==> src/rtl/cpu_pkg.sv <==
// Shared CPU definitions: load type encodings and the writeback FSM state type.
package cpu_pkg;

  localparam logic [2:0] LOAD_TYPE_W  = 3'd0;
  localparam logic [2:0] LOAD_TYPE_H  = 3'd1;
  localparam logic [2:0] LOAD_TYPE_HU = 3'd2;
  localparam logic [2:0] LOAD_TYPE_B  = 3'd3;
  localparam logic [2:0] LOAD_TYPE_BU = 3'd4;

  typedef enum logic [1:0] {
    IDLE     = 2'd0,
    WAIT_MEM = 2'd1,
    WRITE    = 2'd2
  } wb_state_t;

endpackage

==> src/rtl/writeback_unit_if.sv <==
// Bundle of the writeback stage's upstream, data-memory and register-file signals.
interface writeback_unit_if;

  logic        in_valid;
  logic        out_ready;
  logic [31:0] in_alu_result;
  logic [4:0]  in_dest;
  logic        in_wb_sel;
  logic [2:0]  in_load_type;
  logic        in_mem_valid;
  logic [31:0] in_mem_data;
  logic        out_rf_we;
  logic [4:0]  out_rf_addr;
  logic [31:0] out_rf_wdata;
  logic        out_busy;

  // Pipeline / memory side that feeds the stage and observes its results
  modport master (
    output in_valid, in_alu_result, in_dest, in_wb_sel, in_load_type,
    output in_mem_valid, in_mem_data,
    input  out_ready, out_rf_we, out_rf_addr, out_rf_wdata, out_busy
  );

  // The writeback stage itself
  modport slave (
    input  in_valid, in_alu_result, in_dest, in_wb_sel, in_load_type,
    input  in_mem_valid, in_mem_data,
    output out_ready, out_rf_we, out_rf_addr, out_rf_wdata, out_busy
  );

endinterface

==> src/rtl/load_extender.sv <==
// Little-endian byte/halfword extraction with sign or zero extension.
// Purely combinational so it can be shared with the data-cache bypass path.
module load_extender
  import cpu_pkg::*;
(
  input  logic [31:0] word,
  input  logic [1:0]  addr,
  input  logic [2:0]  load_type,
  output logic [31:0] result
);

  logic [15:0] half;
  logic [7:0]  byte_sel;

  // Pick the addressed lane, then extend according to the load type
  always_comb begin
    half     = addr[1] ? word[31:16] : word[15:0];
    byte_sel = word[8*addr +: 8];
    result   = word;
    case (load_type)
      LOAD_TYPE_H:  result = {{16{half[15]}}, half};
      LOAD_TYPE_HU: result = {16'h0000, half};
      LOAD_TYPE_B:  result = {{24{byte_sel[7]}}, byte_sel};
      LOAD_TYPE_BU: result = {24'h000000, byte_sel};
      default:      result = word;
    endcase
  end

endmodule

==> src/rtl/writeback_unit.sv <==
// Register-file writeback stage: latches one retiring instruction, waits for
// load data when needed, and issues a single-cycle register-file write.
module writeback_unit
  import cpu_pkg::*;
(
  input  logic             in_clk,
  input  logic             in_rst_n,
  writeback_unit_if.slave  bus
);

  wb_state_t   state;
  wb_state_t   next_state;
  logic [31:0] wdata_q;
  logic [4:0]  dest_q;
  logic [2:0]  type_q;
  logic [31:0] ext_data;
  logic        accept;

  assign accept = (state == IDLE) && bus.in_valid;

  // wdata_q holds the latched ALU result until load data replaces it, so its
  // low bits double as the latched load address for lane selection.
  load_extender u_ext (
    .word      (bus.in_mem_data),
    .addr      (wdata_q[1:0]),
    .load_type (type_q),
    .result    (ext_data)
  );

  // State register
  always_ff @(posedge in_clk or negedge in_rst_n) begin
    if (!in_rst_n) state <= IDLE;
    else           state <= next_state;
  end

  // Next-state decode: loads detour through WAIT_MEM, everything ends in one WRITE
  always_comb begin
    next_state = state;
    case (state)
      IDLE:     if (bus.in_valid) next_state = bus.in_wb_sel ? WAIT_MEM : WRITE;
      WAIT_MEM: if (bus.in_mem_valid) next_state = WRITE;
      WRITE:    next_state = IDLE;
      default:  next_state = IDLE;
    endcase
  end

  // Instruction latch on acceptance, overwritten by extended load data on response
  always_ff @(posedge in_clk or negedge in_rst_n) begin
    if (!in_rst_n) begin
      wdata_q <= '0;
      dest_q  <= '0;
      type_q  <= '0;
    end else if (accept) begin
      wdata_q <= bus.in_alu_result;
      dest_q  <= bus.in_dest;
      type_q  <= bus.in_load_type;
    end else if (state == WAIT_MEM && bus.in_mem_valid) begin
      wdata_q <= ext_data;
    end
  end

  // Outputs depend only on state and latched values; register 0 is never written
  always_comb begin
    bus.out_ready    = (state == IDLE);
    bus.out_busy     = (state != IDLE);
    bus.out_rf_we    = (state == WRITE) && (dest_q != 5'd0);
    bus.out_rf_addr  = dest_q;
    bus.out_rf_wdata = wdata_q;
  end

endmodule

==> src/flat_wrapper.sv <==
// flat-port wrapper written by rule: the top's interface ports become plain ports
module writeback_unit_flat import cpu_pkg::*;
  (in_clk, in_rst_n, bus_in_valid, bus_in_alu_result, bus_in_dest, bus_in_wb_sel, bus_in_load_type, bus_in_mem_valid, bus_in_mem_data, bus_out_ready, bus_out_rf_we, bus_out_rf_addr, bus_out_rf_wdata, bus_out_busy);
  writeback_unit_if bus_i ();
  input  logic in_clk;
  input  logic in_rst_n;
  input wire logic [$bits(bus_i.in_valid)-1:0] bus_in_valid;
  input wire logic [$bits(bus_i.in_alu_result)-1:0] bus_in_alu_result;
  input wire logic [$bits(bus_i.in_dest)-1:0] bus_in_dest;
  input wire logic [$bits(bus_i.in_wb_sel)-1:0] bus_in_wb_sel;
  input wire logic [$bits(bus_i.in_load_type)-1:0] bus_in_load_type;
  input wire logic [$bits(bus_i.in_mem_valid)-1:0] bus_in_mem_valid;
  input wire logic [$bits(bus_i.in_mem_data)-1:0] bus_in_mem_data;
  output wire logic [$bits(bus_i.out_ready)-1:0] bus_out_ready;
  output wire logic [$bits(bus_i.out_rf_we)-1:0] bus_out_rf_we;
  output wire logic [$bits(bus_i.out_rf_addr)-1:0] bus_out_rf_addr;
  output wire logic [$bits(bus_i.out_rf_wdata)-1:0] bus_out_rf_wdata;
  output wire logic [$bits(bus_i.out_busy)-1:0] bus_out_busy;
  assign bus_i.in_valid = bus_in_valid;
  assign bus_i.in_alu_result = bus_in_alu_result;
  assign bus_i.in_dest = bus_in_dest;
  assign bus_i.in_wb_sel = bus_in_wb_sel;
  assign bus_i.in_load_type = bus_in_load_type;
  assign bus_i.in_mem_valid = bus_in_mem_valid;
  assign bus_i.in_mem_data = bus_in_mem_data;
  assign bus_out_ready = bus_i.out_ready;
  assign bus_out_rf_we = bus_i.out_rf_we;
  assign bus_out_rf_addr = bus_i.out_rf_addr;
  assign bus_out_rf_wdata = bus_i.out_rf_wdata;
  assign bus_out_busy = bus_i.out_busy;
  writeback_unit u_core (.in_clk(in_clk), .in_rst_n(in_rst_n), .bus(bus_i));
endmodule
==> config.mk <==
export PLATFORM = asap7
export DESIGN_NAME = writeback_unit_flat
export DESIGN_NICKNAME = d
export VERILOG_FILES = /design/src/rtl/cpu_pkg.sv /design/src/rtl/writeback_unit_if.sv /design/src/rtl/load_extender.sv /design/src/rtl/writeback_unit.sv /design/src/flat_wrapper.sv
export SDC_FILE = /design/constraint.sdc
export NUM_CORES = 1
export LEC_CHECK = 0
export BUFFER_PORTS_ARGS = -buffer_cell BUFx4_ASAP7_75t_R
export CAP_MARGIN = 10
export CORE_ASPECT_RATIO = 1.1
export CORE_MARGIN = 1.2
export CORE_UTILIZATION = 45
export CORNER = TC
export CTS_CLUSTER_DIAMETER = 10
export DETAILED_ROUTE_END_ITERATION = 10
export PLACE_DENSITY = 0.74
export SYNTH_ARGS = -nofsm -noshare
export SYNTH_HDL_FRONTEND = slang
export SYNTH_SLANG_ARGS = --single-unit
==> constraint.sdc <==
# times in ps, capacitances in fF
create_clock -name in_clk -period 290 [get_ports in_clk]
set_input_delay 29 -clock in_clk [delete_from_list [all_inputs] [get_ports in_clk]]
set_output_delay 29 -clock in_clk [all_outputs]
set_load 1 [all_outputs]
==> asap7_excerpts/config.mk <==
# From asap7/config.mk (excerpt)
# The design's config.mk overrides what is set with ?=.
export DONT_USE_CELLS          = *x1p*_ASAP7* *xp*_ASAP7*
export DONT_USE_CELLS          += SDF* ICG*
export PLACE_DENSITY ?= 0.60
export MIN_ROUTING_LAYER       ?= M2
export MIN_CLK_ROUTING_LAYER   ?= M4
export MAX_ROUTING_LAYER       ?= M7
==> asap7_excerpts/tech.lef <==
# From asap7/lef/asap7_tech_1x_201209.lef (excerpt)
LAYER M2
  TYPE ROUTING ;
  DIRECTION HORIZONTAL ;
  WIDTH 0.018 ;
  PITCH 0.045 0.036 ;
END M2
LAYER M3
  TYPE ROUTING ;
  DIRECTION VERTICAL ;
  PITCH 0.036 ;
  WIDTH 0.018 ;
END M3
LAYER M4
  TYPE ROUTING ;
  DIRECTION HORIZONTAL ;
  PITCH 0.048 ;
  WIDTH 0.024 ;
END M4
LAYER M5
  TYPE ROUTING ;
  DIRECTION VERTICAL ;
  PITCH 0.048 ;
  WIDTH 0.024 ;
END M5
LAYER M6
  TYPE ROUTING ;
  DIRECTION HORIZONTAL ;
  PITCH 0.064 ;
  WIDTH 0.032 ;
END M6
LAYER M7
  TYPE ROUTING ;
  DIRECTION VERTICAL ;
  PITCH 0.064 ;
  WIDTH 0.032 ;
  TYPE ROUTING ;
  DIRECTION VERTICAL ;
END M7
# From asap7/lef/asap7sc7p5t_28_R_1x_220121a.lef (excerpt)
SITE asap7sc7p5t
  CLASS CORE ;
  SIZE 0.054 BY 0.270 ;
END asap7sc7p5t
==> asap7_excerpts/setRC.tcl <==
# From asap7/setRC.tcl (excerpt)
# kohm/um and fF/um, for estimates until the routed wires are extracted.
set_layer_rc -layer M2 -resistance 4.62311E-02 -capacitance 1.84542E-01
set_layer_rc -layer M3 -resistance 3.63251E-02 -capacitance 1.53955E-01
set_layer_rc -layer M4 -resistance 2.03083E-02 -capacitance 1.89434E-01
set_layer_rc -layer M5 -resistance 1.93005E-02 -capacitance 1.71593E-01
set_layer_rc -layer M6 -resistance 1.18619E-02 -capacitance 1.76146E-01
set_layer_rc -layer M7 -resistance 1.25311E-02 -capacitance 1.47030E-01
set_wire_rc -signal -resistance 3.23151E-02 -capacitance 1.73323E-01
set_wire_rc -clock -resistance 5.13971E-02 -capacitance 1.44549E-01
==> asap7_excerpts/cells.lib <==
/* Parts of the Liberty data used for synthesis and timing (excerpt, values as in the source). It
   holds, for a selection of cell families, the type with the most total area after synthesis of the
   first run. Some cells of the worst setup path after layout of the first run are included. Delay
   tables are given for some arcs of that path, cut to the rows and columns near its slews and
   loads. The other tables are samples, cut to their first index points. All files have the units
   and conditions of the first. Everything else is left out. */
/* asap7/lib/NLDM/asap7sc7p5t_AO_RVT_TT_nldm_211120.lib.gz */
library (asap7sc7p5t_AO_RVT_TT_nldm_211120) {
  delay_model : table_lookup;
  capacitive_load_unit (1,ff);
  leakage_power_unit : "1pW";
  time_unit : "1ps";
  voltage_unit : "1V";
  nom_temperature : 25;
  nom_voltage : 0.7;
  operating_conditions (PVT_0P7V_25C) {
    process : 1;
    temperature : 25;
    voltage : 0.7;
  }
  cell (AO221x1_ASAP7_75t_R) {
    area : 0.1458;
    leakage_power () {
      value : 116.07;
    }
    pin (Y) {
      direction : output;
      function : "(A1 * A2) + (B1 * B2) + (C)";
      max_capacitance : 46.08;
    }
    pin (A1) {
      direction : input;
      capacitance : 0.47191;
    }
    pin (A2) {
      direction : input;
      capacitance : 0.437606;
    }
    pin (B1) {
      direction : input;
      capacitance : 0.517836;
    }
    pin (B2) {
      direction : input;
      capacitance : 0.484954;
    }
    pin (C) {
      direction : input;
      capacitance : 0.481658;
    }
  }
}
/* asap7/lib/NLDM/asap7sc7p5t_INVBUF_RVT_TT_nldm_220122.lib.gz */
library (asap7sc7p5t_INVBUF_RVT_TT_nldm_211120) {
  lu_table_template (delay_template_7x7_x1) {
    variable_1 : input_net_transition;
    variable_2 : total_output_net_capacitance;
  }
  cell (BUFx3_ASAP7_75t_R) {
    area : 0.08748;
    pin (Y) {
      direction : output;
      function : "A";
      max_capacitance : 92.16;
      timing () {
        related_pin : "A";
        timing_sense : positive_unate;
        timing_type : combinational;
        cell_fall (delay_template_7x7_x1) {
          index_1 ("10, 20");
          index_2 ("2.88, 5.76, 11.52, 23.04");
          values ( \
            "20.5664, 24.3236, 30.9962, 43.6936", \
            "24.2364, 27.9728, 34.4761, 47.1618" \
          );
        }
      }
    }
    pin (A) {
      direction : input;
      capacitance : 0.62959;
    }
  }
  cell (BUFx4_ASAP7_75t_R) {
    area : 0.10206;
    pin (Y) {
      direction : output;
      function : "A";
      max_capacitance : 184.32;
      timing () {
        related_pin : "A";
        timing_sense : positive_unate;
        timing_type : combinational;
        cell_rise (delay_template_7x7_x1) {
          index_1 ("5, 10, 20");
          index_2 ("2.88, 5.76");
          values ( \
            "23.7587, 27.5835", \
            "25.4088, 29.4016", \
            "28.9771, 32.7854" \
          );
        }
      }
    }
    pin (A) {
      direction : input;
      capacitance : 0.538751;
    }
  }
  cell (INVx1_ASAP7_75t_R) {
    area : 0.04374;
    leakage_power () {
      value : 51.1588;
    }
    pin (Y) {
      direction : output;
      function : "!A";
      max_capacitance : 46.08;
      timing () {
        related_pin : "A";
        timing_sense : negative_unate;
        timing_type : combinational;
        cell_rise (delay_template_7x7_x1) {
          index_1 ("20, 40");
          index_2 ("0.72, 1.44, 2.88");
          values ( \
            "11.5932, 15.2686, 21.1646", \
            "15.6899, 20.6986, 28.2361" \
          );
        }
      }
    }
    pin (A) {
      direction : input;
      capacitance : 0.619928;
    }
  }
}
/* asap7/lib/NLDM/asap7sc7p5t_OA_RVT_TT_nldm_211120.lib.gz */
library (asap7sc7p5t_OA_RVT_TT_nldm_211120) {
  cell (OA21x2_ASAP7_75t_R) {
    area : 0.10206;
    leakage_power () {
      value : 177.822;
    }
    pin (Y) {
      direction : output;
      function : "(A1 * B) + (A2 * B)";
      max_capacitance : 92.16;
    }
    pin (A1) {
      direction : input;
      capacitance : 0.554684;
    }
    pin (A2) {
      direction : input;
      capacitance : 0.584891;
    }
    pin (B) {
      direction : input;
      capacitance : 0.572654;
    }
  }
}
/* asap7/lib/NLDM/asap7sc7p5t_SEQ_RVT_TT_nldm_220123.lib */
library (asap7sc7p5t_SEQ_RVT_TT_nldm_220123) {
  lu_table_template (delay_template_7x7) {
    variable_1 : input_net_transition;
    variable_2 : total_output_net_capacitance;
  }
  power_lut_template (passive_power_template_7x1) {
    variable_1 : input_transition_time;
  }
  cell (DFFASRHQNx1_ASAP7_75t_R) {
    area : 0.37908;
    leakage_power () {
      value : 288.555;
    }
    pin (QN) {
      direction : output;
      function : "IQN";
      max_capacitance : 46.08;
      timing () {
        related_pin : "CLK";
        timing_sense : non_unate;
        timing_type : rising_edge;
        cell_fall (delay_template_7x7) {
          index_1 ("40, 80");
          index_2 ("1.44, 2.88, 5.76, 11.52");
          values ( \
            "68.8819, 77.9739, 91.4094, 113.046", \
            "77.1001, 86.1947, 99.6339, 121.274" \
          );
        }
      }
    }
    pin (CLK) {
      direction : input;
      capacitance : 0.462899;
      internal_power () {
        when : "(!D * !RESETN * !SETN * !QN)";
        rise_power (passive_power_template_7x1) {
          index_1 ("5, 10, 20");
          values ( \
            "0.267014, 0.264108, 0.259228" \
          );
        }
      }
    }
    pin (D) {
      direction : input;
      capacitance : 0.561679;
    }
    pin (RESETN) {
      direction : input;
      capacitance : 0.73979;
    }
    pin (SETN) {
      direction : input;
      capacitance : 1.07945;
    }
    ff (IQN,IQNN) {
      clear : "!SETN";
      clocked_on : "CLK";
      next_state : "!D";
      preset : "!RESETN";
    }
  }
}
/* asap7/lib/NLDM/asap7sc7p5t_SIMPLE_RVT_TT_nldm_211120.lib.gz */
library (asap7sc7p5t_SIMPLE_RVT_TT_nldm_211120) {
  lu_table_template (delay_template_7x7_x1) {
    variable_1 : input_net_transition;
    variable_2 : total_output_net_capacitance;
  }
  cell (AND2x2_ASAP7_75t_R) {
    area : 0.08748;
    leakage_power () {
      value : 149.786;
    }
    pin (Y) {
      direction : output;
      function : "(A * B)";
      max_capacitance : 92.16;
      timing () {
        related_pin : "A";
        timing_sense : positive_unate;
        timing_type : combinational;
        cell_fall (delay_template_7x7_x1) {
          index_1 ("40, 80");
          index_2 ("1.44, 2.88");
          values ( \
            "32.0602, 35.2617", \
            "42.0096, 45.4473" \
          );
        }
      }
    }
    pin (A) {
      direction : input;
      capacitance : 0.483326;
    }
    pin (B) {
      direction : input;
      capacitance : 0.526322;
    }
  }
}
---- Yosys cells after proc, flatten, opt, wreduce, memory -nomap -nowiden ----
Cells that the tools add are included.
cells by class
  shift operators ......................... 1
  equality and inequality tests ........... 8
  mux-type cells .......................... 8
  reductions and logical operators ........ 8
operators by type and width
  operator            count
  $pmux 32 s4         1
  $mux 32             2
  $shiftx 32x6->8     1
  $mux 16             1
  $eq 3x2->1 const B  2
  $mux 2              3
  $reduce_bool 5->1   1
  $ne 2x2->1 const B  2
  $pmux 2 s2          1
  $reduce_bool 2->1   2
  $eq 3x1->1 const B  1
  $eq 3x3->1 const B  1
  $logic_and 1x1->1   3
  $eq 2x1->1 const B  1
  $eq 2x2->1 const B  1
  $logic_not 2->1     1
  $reduce_and 2->1    1
word-level totals
  register bits ........................... 42
  output and inout port bits .............. 40

---- Logic depth before layout (Yosys ltp) ----
Gate-level depths: netlist of the first run.
  depth after elaboration ................. 4
  mapped depth ............................ 7

---- By module ----
From an unflattened synthesis of the first run, not the netlist that was laid out.
second synthesis, totals
  cells, all modules ...................... 433
  area total of the unflattened synthesis .. 49.003 µm²
by module, submodules not included
  module          times used  area an instance (µm²)  cells each
  writeback_unit  1           37.908                  329
  load_extender   1           11.095                  104

---- Worst setup path after synthesis of the first run ----
Ideal clock, no wire load.
  path kind ............................... register to register
  start point ............................. reg u_core.wdata_q[1] (netlist: u_core.bus.out_rf_wdata[1])
  end point ............................... reg u_core.wdata_q[20] (netlist: u_core.bus.out_rf_wdata[20])
  buffers on the path ..................... 1
  arrival time ............................ 257.5 ps
  stages on the path, launching flop included .. 7
  path slack .............................. 24.0 ps
  required time ........................... 281.6 ps
  path through ............................ DFFASRHQNx1 -> AND2x4 -> AO221x1 -> OA211x2 -> BUFx6f -> AO221x1 -> AO22x2
on the way
  cells in the longest elaborated chain, start to end .. 4
ends and longest elaborated chain
  what                                               line                                      source
  start: declaration                                 writeback_unit.sv:13                      logic [31:0] wdata_q;
  start signal: assignment                           writeback_unit.sv:54                      wdata_q <= bus.in_alu_result;
  start signal: assignment                           writeback_unit.sv:58                      wdata_q <= ext_data;
  $shiftx 32x6->8 / $mux 16 (equally long branches)  load_extender.sv:18, load_extender.sv:17
  $pmux 32 s4 (*)                                    load_extender.sv:20                       case (load_type)
  $mux 32 (*)                                        writeback_unit.sv:57                      end else if (state == WAIT_MEM && bus.in_mem_valid) begin
  $mux 32 (*)                                        writeback_unit.sv:53                      end else if (accept) begin
Mark *: on every way between the ends. The rest lies on a longest branch, timed or not. The select of a mux whose other input is x is not followed.
A chain may end at the register's enable or synchronous reset.

---- Worst setup path in the final report of the first run ----
  start point ............................. reg u_core.state[0]
  end point ............................... out bus_out_busy
on the way
  cells in the longest elaborated chain, start to end .. 1
ends and longest elaborated chain
  what                      line                  source
  start: declaration        writeback_unit.sv:11  wb_state_t state;
  start signal: assignment  writeback_unit.sv:33  else state <= next_state;
  $reduce_bool 2->1         writeback_unit.sv:65  bus.out_busy = (state != IDLE);
  end: declaration          flat_wrapper.sv:18    output wire logic [$bits(bus_i.out_busy)-1:0] bus_out_busy;
Every way passes these cells.

---- The excerpt's cells in the synthesized netlist of the first run ----
instances and area
  library cell                   count  area of all instances (µm²)
  DFFASRHQNx1                    42     15.921
  AO221x1                        27     3.937
  OA21x2                         35     3.572
  AND2x2                         28     2.449
  INVx1                          43     1.881
  BUFx3                          8      0.700
  BUFx4                          1      0.102
  types not in the excerpt (21)  112    12.378
  total                          296    40.941

---- Cell delays on the worst setup path of the routed design of the first run ----
With extracted wires. A load is pins plus wire; the timer also models wire resistance, so a delay can differ from the table's value at that load.
launch
  path kind ............................... register to output
  launch clock arrival .................... 56.5 ps
arc by arc
  library cell  timing arc  edge in and out  input wire delay (ps)  input transition (ps)  fanout  load capacitance (fF)  arc delay (ps)  output arrival (ps)
  DFFASRHQNx1   CLK->QN     rise->fall       0.0                    42.5                   7       5.01                   88.0            144.5
  AND2x2        A->Y        fall->fall       0.3                    54.8                   2       1.88                   36.7            181.5
  BUFx3         A->Y        fall->fall       0.2                    12.9                   18      10.60                  29.9            211.6
  INVx1         A->Y        fall->rise       1.3                    30.9                   1       0.60                   13.1            226.0
  BUFx4         A->Y        rise->rise       0.0                    14.0                   1       1.31                   24.7            250.7
at the end point
  arrival time ............................ 250.9 ps
  required time ........................... 261.0 ps
  path slack .............................. 10.1 ps

==> run summary, run 1 <==
xor and xnor fraction of the mapped netlist area: 0.007835
die height: 12.40 um
post-CTS sizing: 0
post-synthesis compound-gate area fraction: 0.4174
largest family of logic cells by synthesized area: compound AO/OA/AOI/OAI gates
final WL: 1148 um
TritonCTS clock tree: built
Final Setup Violations: 0
row count: 36
GRT overflow: 0
via count: 3,684
Seq/Total Area, Yosys: 0.3889
Static Leak: 0.04078 uW
VDD IR max: 4049 uV
DR WL/cell: 2.162 um
Pins Over Slew Limit: 0
switching share of power: 0.3570
Critical Path Max Stage Delay: 88 ps
library cells used by synthesis: 28
WS Path Type: reg -> out
Crit. Startpoint: u_core.state[0]$_DFFE_PN0P_
Worst Skew: 5.386 ps
number of buffers added on ports: 116
ratio of cells with drive above 1 in the final layout: 0.5185
YS warnings: 1
sequential group share of total power: 0.296
worst path cell trace: AND2x2 > BUFx3 > INVx1 > BUFx4
P_int: 647.2 uW
max-cap violations: 0
synthesis-stage register bit count: 42
PD cells: 17,590 nW/um^2
Layout Nets: 535
Mapped Cells: 296
Slew headroom: 0.6703
clock-pin slew on the worst setup and hold paths: 44 ps
ANT cells: 0
# DRC: 0
part of the cycle the worst path needs: 0.9650
core area: 87.66 sq um
RSZ-0062 raised after global routing: no
FF-to-FF path depth: 5
Max FO, Critical Path: 18
largest net degree at the start of global routing: 38
Mean Syn Cell Area: 0.1383 sq um
Clock Latency Late Sink: 57 ps
CTS Buf Count: 5
Hold Fails Final Rpt: 0
Hold/Removal Path Class: in -> async
Crit path arrival time: 251 ps
antenna-violating nets left: 0
Clock power frac: 0.085
pin slew with the least headroom to its limit: 105.5 ps
drt pass-1 iters: 5
Post-DP HPWL: 893.5 um
first-pass GRT wire length: 1739 um
Adder-Cell Fraction of Synth Area: 0
worst path bufs/invs: 3
Layout area overhead: 39.78%
Fmax: 3573 MHz
Final Wtd Congestion: 0.5962
Async SR Flop Fraction: 1.000
die area: 142.6 sq um
Req. time, crit path: 261 ps
initial core utilization: 0.4671
Net Switching: 359.4 uW
boundary pin count: 117
status: complete, no violations
post-synthesis simple-gate area fraction: 0.08939
crit path time final: 279.9 ps
RR Startpoint: u_core.type_q[1]$_DFFE_PN0P_
post-placement cell count: 515
Clock Path Buffers: 2
# H-tree levels: 2
Sinks on Clock Net: 42
ys flop type: DFFASRHQNx1
setup TNS: 0 ps
Comb pwr share: 0.619
initial drt markers: 82
slowest stage cell, crit path: DFFASRHQNx1
Synth Cell Area: 40.94 sq um
vias in the first global route: 3,375
Worst path depth: 4
gr usage total: 0.09604
CP Capture Type: primary output
fin cells: 531
root buffer cell: BUFx2
Die Wd: 11.49 um
crit-path leading delay family: flip-flops
Worst Setup Start Kind: flip-flop
DR vias/cell: 6.938
[repair_timing]
item,in CTS,in global routing
setup buffers,0,3
hold endpoints to repair,44,0
hold buffers,5,0
setup endpoints to repair,0,1
[layout make-up]
class                           instances  area, sq um
Fill cell                             507        30.43
Multi-Input combinational cell        185        21.07
Sequential cell                        42        15.92
Timing Repair Buffer                  138        13.75
Tap cell                               72        2.100
Inverter                               44        1.939
Tie cell                               42        1.837
Clock buffer                            5       0.3645
Clock inverter                          3       0.2479
[per-layer routing]
metal	wire length (um)	global-route usage	share of wire
M2	376	0.2019	0.33
M3	552	0.1956	0.48
M4	134	0.03423	0.12
M5	83	0.03940	0.072
M6	0	0	0
M7	0	0	0
[power by group through the flow]
stage / Clock, uW / Sequential (uW) / Combinational [uW]
4_1_cts: 86.0 / 299 / 620
5_1_grt: 91.8 / 301 / 651
6_report: 86.0 / 298 / 623
3_5_place_dp: 0 / 305 / 617
3_3_place_gp: 0 / 304 / 612
2_1_floorplan: 0 / 303 / 410
[worst min-delay path, delay by kind of cell]
family   cells  cell delay, ps
buf+inv      3              73
[registers in the layout (all words and copies together), names as in the netlist]
name / flops
u_core.bus.out_rf_wdata: 32
u_core.bus.out_rf_addr: 5
u_core.type_q: 3
u_core.state: 2
[cells in the mapped netlist, types with 2 or more instances]
cell type | count | area (sq um)
AND2x2 | 28 | 2.449
AO22x1 | 21 | 2.756
AO211x2 | 2 | 0.4666
AO22x2 | 10 | 1.458
NOR2x1 | 3 | 0.2624
DFFASRHQNx1 | 42 | 15.92
BUFx3 | 8 | 0.6998
NAND2x1 | 3 | 0.2624
OA21x2 | 35 | 3.572
AND3x1 | 4 | 0.3499
AO21x1 | 34 | 2.974
BUFx2 | 14 | 1.021
AO221x2 | 6 | 0.9623
OA211x2 | 4 | 0.4666
INVx1 | 43 | 1.881
AO221x1 | 27 | 3.937
[logic make-up after synthesis]
group	after synthesis
compound gates	142
buf+inv	68
flops	42
simple gates	41
xor+xnor	2
other cells	1
[through the flow]
step | util | worst slack [ps] | hold WS, ps | total power, uW | area [sq um]
2_1_floorplan | - | 24.01 | 7.837 | 712.4 | 42.73
5_1_grt | 0.6529 | 1.598 | 4.006 | 1044 | 57.23
3_5_place_dp | 0.6387 | 25.16 | 52.53 | 922.3 | 55.99
6_report | 0.6529 | 10.14 | 7.117 | 1007 | 57.23
4_1_cts | 0.6499 | 8.919 | 6.924 | 1005 | 56.96
3_3_place_gp | 0.6387 | 29.88 | 52.15 | 916.1 | 55.99
[layout by cell type (no fill, tap or decap), drive strengths merged]
| cell type | n |
|---|---|
| AO211 | 2 |
| INV | 47 |
| AO31 | 1 |
| XOR2 | 1 |
| BUF | 143 |
| AND2 | 29 |
| OA211 | 4 |
| OA21 | 35 |
| AND3 | 4 |
| OR2 | 1 |
| XNOR2 | 1 |
| OR4 | 1 |
| AO21 | 34 |
| AO22 | 31 |
| DFFASRHQN | 42 |
| NAND2 | 3 |
| NOR2 | 3 |
| AO221 | 33 |
| OAI21 | 1 |
| TIEHI | 42 |
| OA22 | 1 |
[path summary, 6_finish.rpt]
path	endpoint	slack, ps
max in group asynchronous	u_core.bus.out_rf_wdata[2]$_DFFE_PN0P_	216
max	bus_out_busy	10
min in group in_clk	u_core.bus.out_rf_addr[4]$_DFFE_PN0P_	8
max reg2reg	u_core.bus.out_rf_wdata[30]$_DFFE_PN0P_	14
min	u_core.bus.out_rf_wdata[12]$_DFFE_PN0P_	7
min reg2reg	u_core.bus.out_rf_wdata[20]$_DFFE_PN0P_	68
No activity file was read; power rests on OpenSTA's default activity.
==> run 2: changes to the inputs <==
- CORE_ASPECT_RATIO: 1.1 -> not set
==> run 2 against run 1 <==
Net effect: worst hold slack worse by 2.6 ps; sequential cell count unchanged; maximum frequency fell by 0.31%; largest power group unchanged; sequential power about the same; cell area shrank 0.92%; global-route usage decreased by 0.25 points; non-clock buffer count down 8; worst setup slack got worse by 0.87 ps; clock-buffer cell count grew 3.
==> run summary, run 2 (synthesis results as in run 1) <==
most frequent cells in the layout: BUFx4 (116), INVx1 (43), DFFASRHQNx1 (42), TIEHIx1 (42), OA21x2 (35)
GRT overflow: 0 (unchanged)
sequential group share of total power: 0.297 (about the same)
boundary pin count: 117 (unchanged)
crit path time final: 280.7 ps (+0.8739 ps)
worst path cell trace: NAND2x1 > XNOR2x2 > BUFx3 > AO221x2 > AO22x1
Post-DP HPWL: 879.4 um (-1.6%)
Hold Fails Final Rpt: 0 (unchanged)
largest net degree at the start of global routing: 43 (+13%)
WS Path Type: reg -> reg
vias in the first global route: 3,521 (+4.3%)
core area: 86.75 sq um (-1.0%)
Final Wtd Congestion: 0.5995 (+0.55%)
crit-path leading delay family: flip-flops
clock-pin slew on the worst setup and hold paths: 37 ps (-7 ps)
Worst Skew: 5.142 ps (-0.2443 ps)
die height: 11.94 um (-3.7%)
final WL: 1111 um (-3.2%)
Comb pwr share: 0.604 (-0.015)
# DRC: 0 (unchanged)
final core utilization: 0.6536 (+0.0007520)
die area: 142.5 sq um (about the same)
DR WL/cell: 2.141 um (-0.99%)
number of buffers added on ports: 116 (unchanged)
root buffer cell: BUFx2
initial drt markers: 124 (+51%)
part of the cycle the worst path needs: 0.9680 (+0.003013)
Sinks on Clock Net: 42 (unchanged)
DR vias/cell: 7.121 (+2.6%)
VDD IR max: 5089 uV (+26%)
PD cells: 17,870 nW/um^2 (+1.6%)
leading cell type in the layout, fill and taps excluded: BUFx4
status: complete, no violations
pin slew with the least headroom to its limit: 111.7 ps (+6.218 ps)
via count: 3,696 (+0.33%)
CTS Buf Count: 5 (unchanged)
CP Capture Type: flip-flop
setup TNS: 0 ps (unchanged)
max FFs per register: 32 (unchanged)
slowest stage cell, crit path: DFFASRHQNx1
Req. time, crit path: 343 ps (+82 ps)
Critical Path Max Stage Delay: 82 ps (-6 ps)
Die Wd: 11.94 um (+3.9%)
RSZ-0062 raised after global routing: no
Finished Cell Area: 56.70 sq um (-0.92%)
max-cap violations: 0 (unchanged)
row count: 34 (-5.6%)
Clock Path Buffers: 2 (unchanged)
Pins Over Slew Limit: 0 (unchanged)
Clock power frac: 0.100 (+0.015)
# H-tree levels: 2 (unchanged)
Final Setup Violations: 0 (unchanged)
Clock Latency Late Sink: 54 ps (-3 ps)
gr usage total: 0.09357 (-0.002479)
Hold/Removal Path Class: in -> reg
Max FO, Critical Path: 20 (+2)
TritonCTS clock tree: built
Fmax: 3562 MHz (-0.31%)
postcts setup bufs: 0 (unchanged)
P_int: 664.8 uW (+2.7%)
Slew headroom: 0.6508 (-0.01943)
Layout area overhead: 38.50%
Net Switching: 348.3 uW (-3.1%)
switching share of power: 0.3438 (-0.01323)
worst path bufs/invs: 1 (-2)
antenna-violating nets left: 0 (unchanged)
placed instance area: 55.67 sq um (-0.57%)
Static Leak: 0.04035 uW (-1.1%)
ANT cells: 0 (unchanged)
Layout Nets: 527 (-1.5%)
drt pass-1 iters: 4 (-1)
Crit path arrival time: 334 ps (+83 ps)
ratio of cells with drive above 1 in the final layout: 0.5100 (-0.008541)
Worst Setup Start Kind: flip-flop
first-pass GRT wire length: 1699 um (-2.3%)
initial core utilization: 0.4719 (+0.004867)
[run 2: final cells by class]
class,count,area [sq um]
inverters,44,1.939
fillers,492,30.05
well taps,68,1.983
tie cells,42,1.837
flip-flops and latches,42,15.92
repair buffers,130,13.14
multi-input cells,185,21.07
clock buffers,8,0.8165
[run 2: path summary, 6_finish.rpt]
| check | from | endpoint | slack (ps) | depth (start not counted) |
|---|---|---|---|---|
| worst max-delay path | u_core.type_q[1]$_DFFE_PN0P_ | u_core.bus.out_rf_wdata[18]$_DFFE_PN0P_ | 9 | 5 |
| worst min-delay path | bus_in_mem_valid | u_core.state[0]$_DFFE_PN0P_ | 4 | 3 |
| max in group asynchronous | in_rst_n | u_core.state[1]$_DFFE_PN0P_ | 236 | 3 |
| min in group asynchronous | in_rst_n | u_core.bus.out_rf_wdata[15]$_DFFE_PN0P_ | 12 | 3 |
| worst max register to register | u_core.type_q[1]$_DFFE_PN0P_ | u_core.bus.out_rf_wdata[18]$_DFFE_PN0P_ | 9 | 5 |
| worst min register to register | u_core.bus.out_rf_wdata[7]$_DFFE_PN0P_ | u_core.bus.out_rf_wdata[7]$_DFFE_PN0P_ | 68 | 2 |
[run 2: power groups by stage]
| stage | clock (uW) | sequential, uW | combinational (uW) |
|---|---|---|---|
| floorplan | 0 | 303 | 410 |
| global placement | 0 | 306 | 604 |
| detailed placement | 0 | 307 | 608 |
| CTS | 102 | 301 | 612 |
| global route | 107 | 304 | 640 |
| finish | 101 | 300 | 612 |
[run 2: metal layers]
metal,wire (um),track usage,vias up
M1,-,-,1337
M3,503,0.1786,348
M6,0,0,0
M5,86,0.03960,0
M4,153,0.03349,86
M2,367,0.2087,1925
M7,0,0,-
[run 2: timing repair]
action,CTS,global route
gates resized for setup,0,0
hold buffers,2,1
hold endpoints to repair,43,1
[run 2: stage by stage]
step | hold slack [ps] | worst slack, ps | cells | power, uW
CTS | 1.639 | 8.967 | 518 | 1015
detailed placement | 52.08 | 15.52 | 508 | 914.9
finish | 4.486 | 9.267 | 519 | 1013
global route | 1.219 | 0.8416 | 519 | 1051
global placement | 52.24 | 20.85 | 508 | 910.1
floorplan | 7.837 | 24.01 | 337 | 712.4
[run 2: tightest hold or removal path, stage by stage]
cell and delay [ps]:
BUFx4 20, NOR2x1 8, OA21x2 22
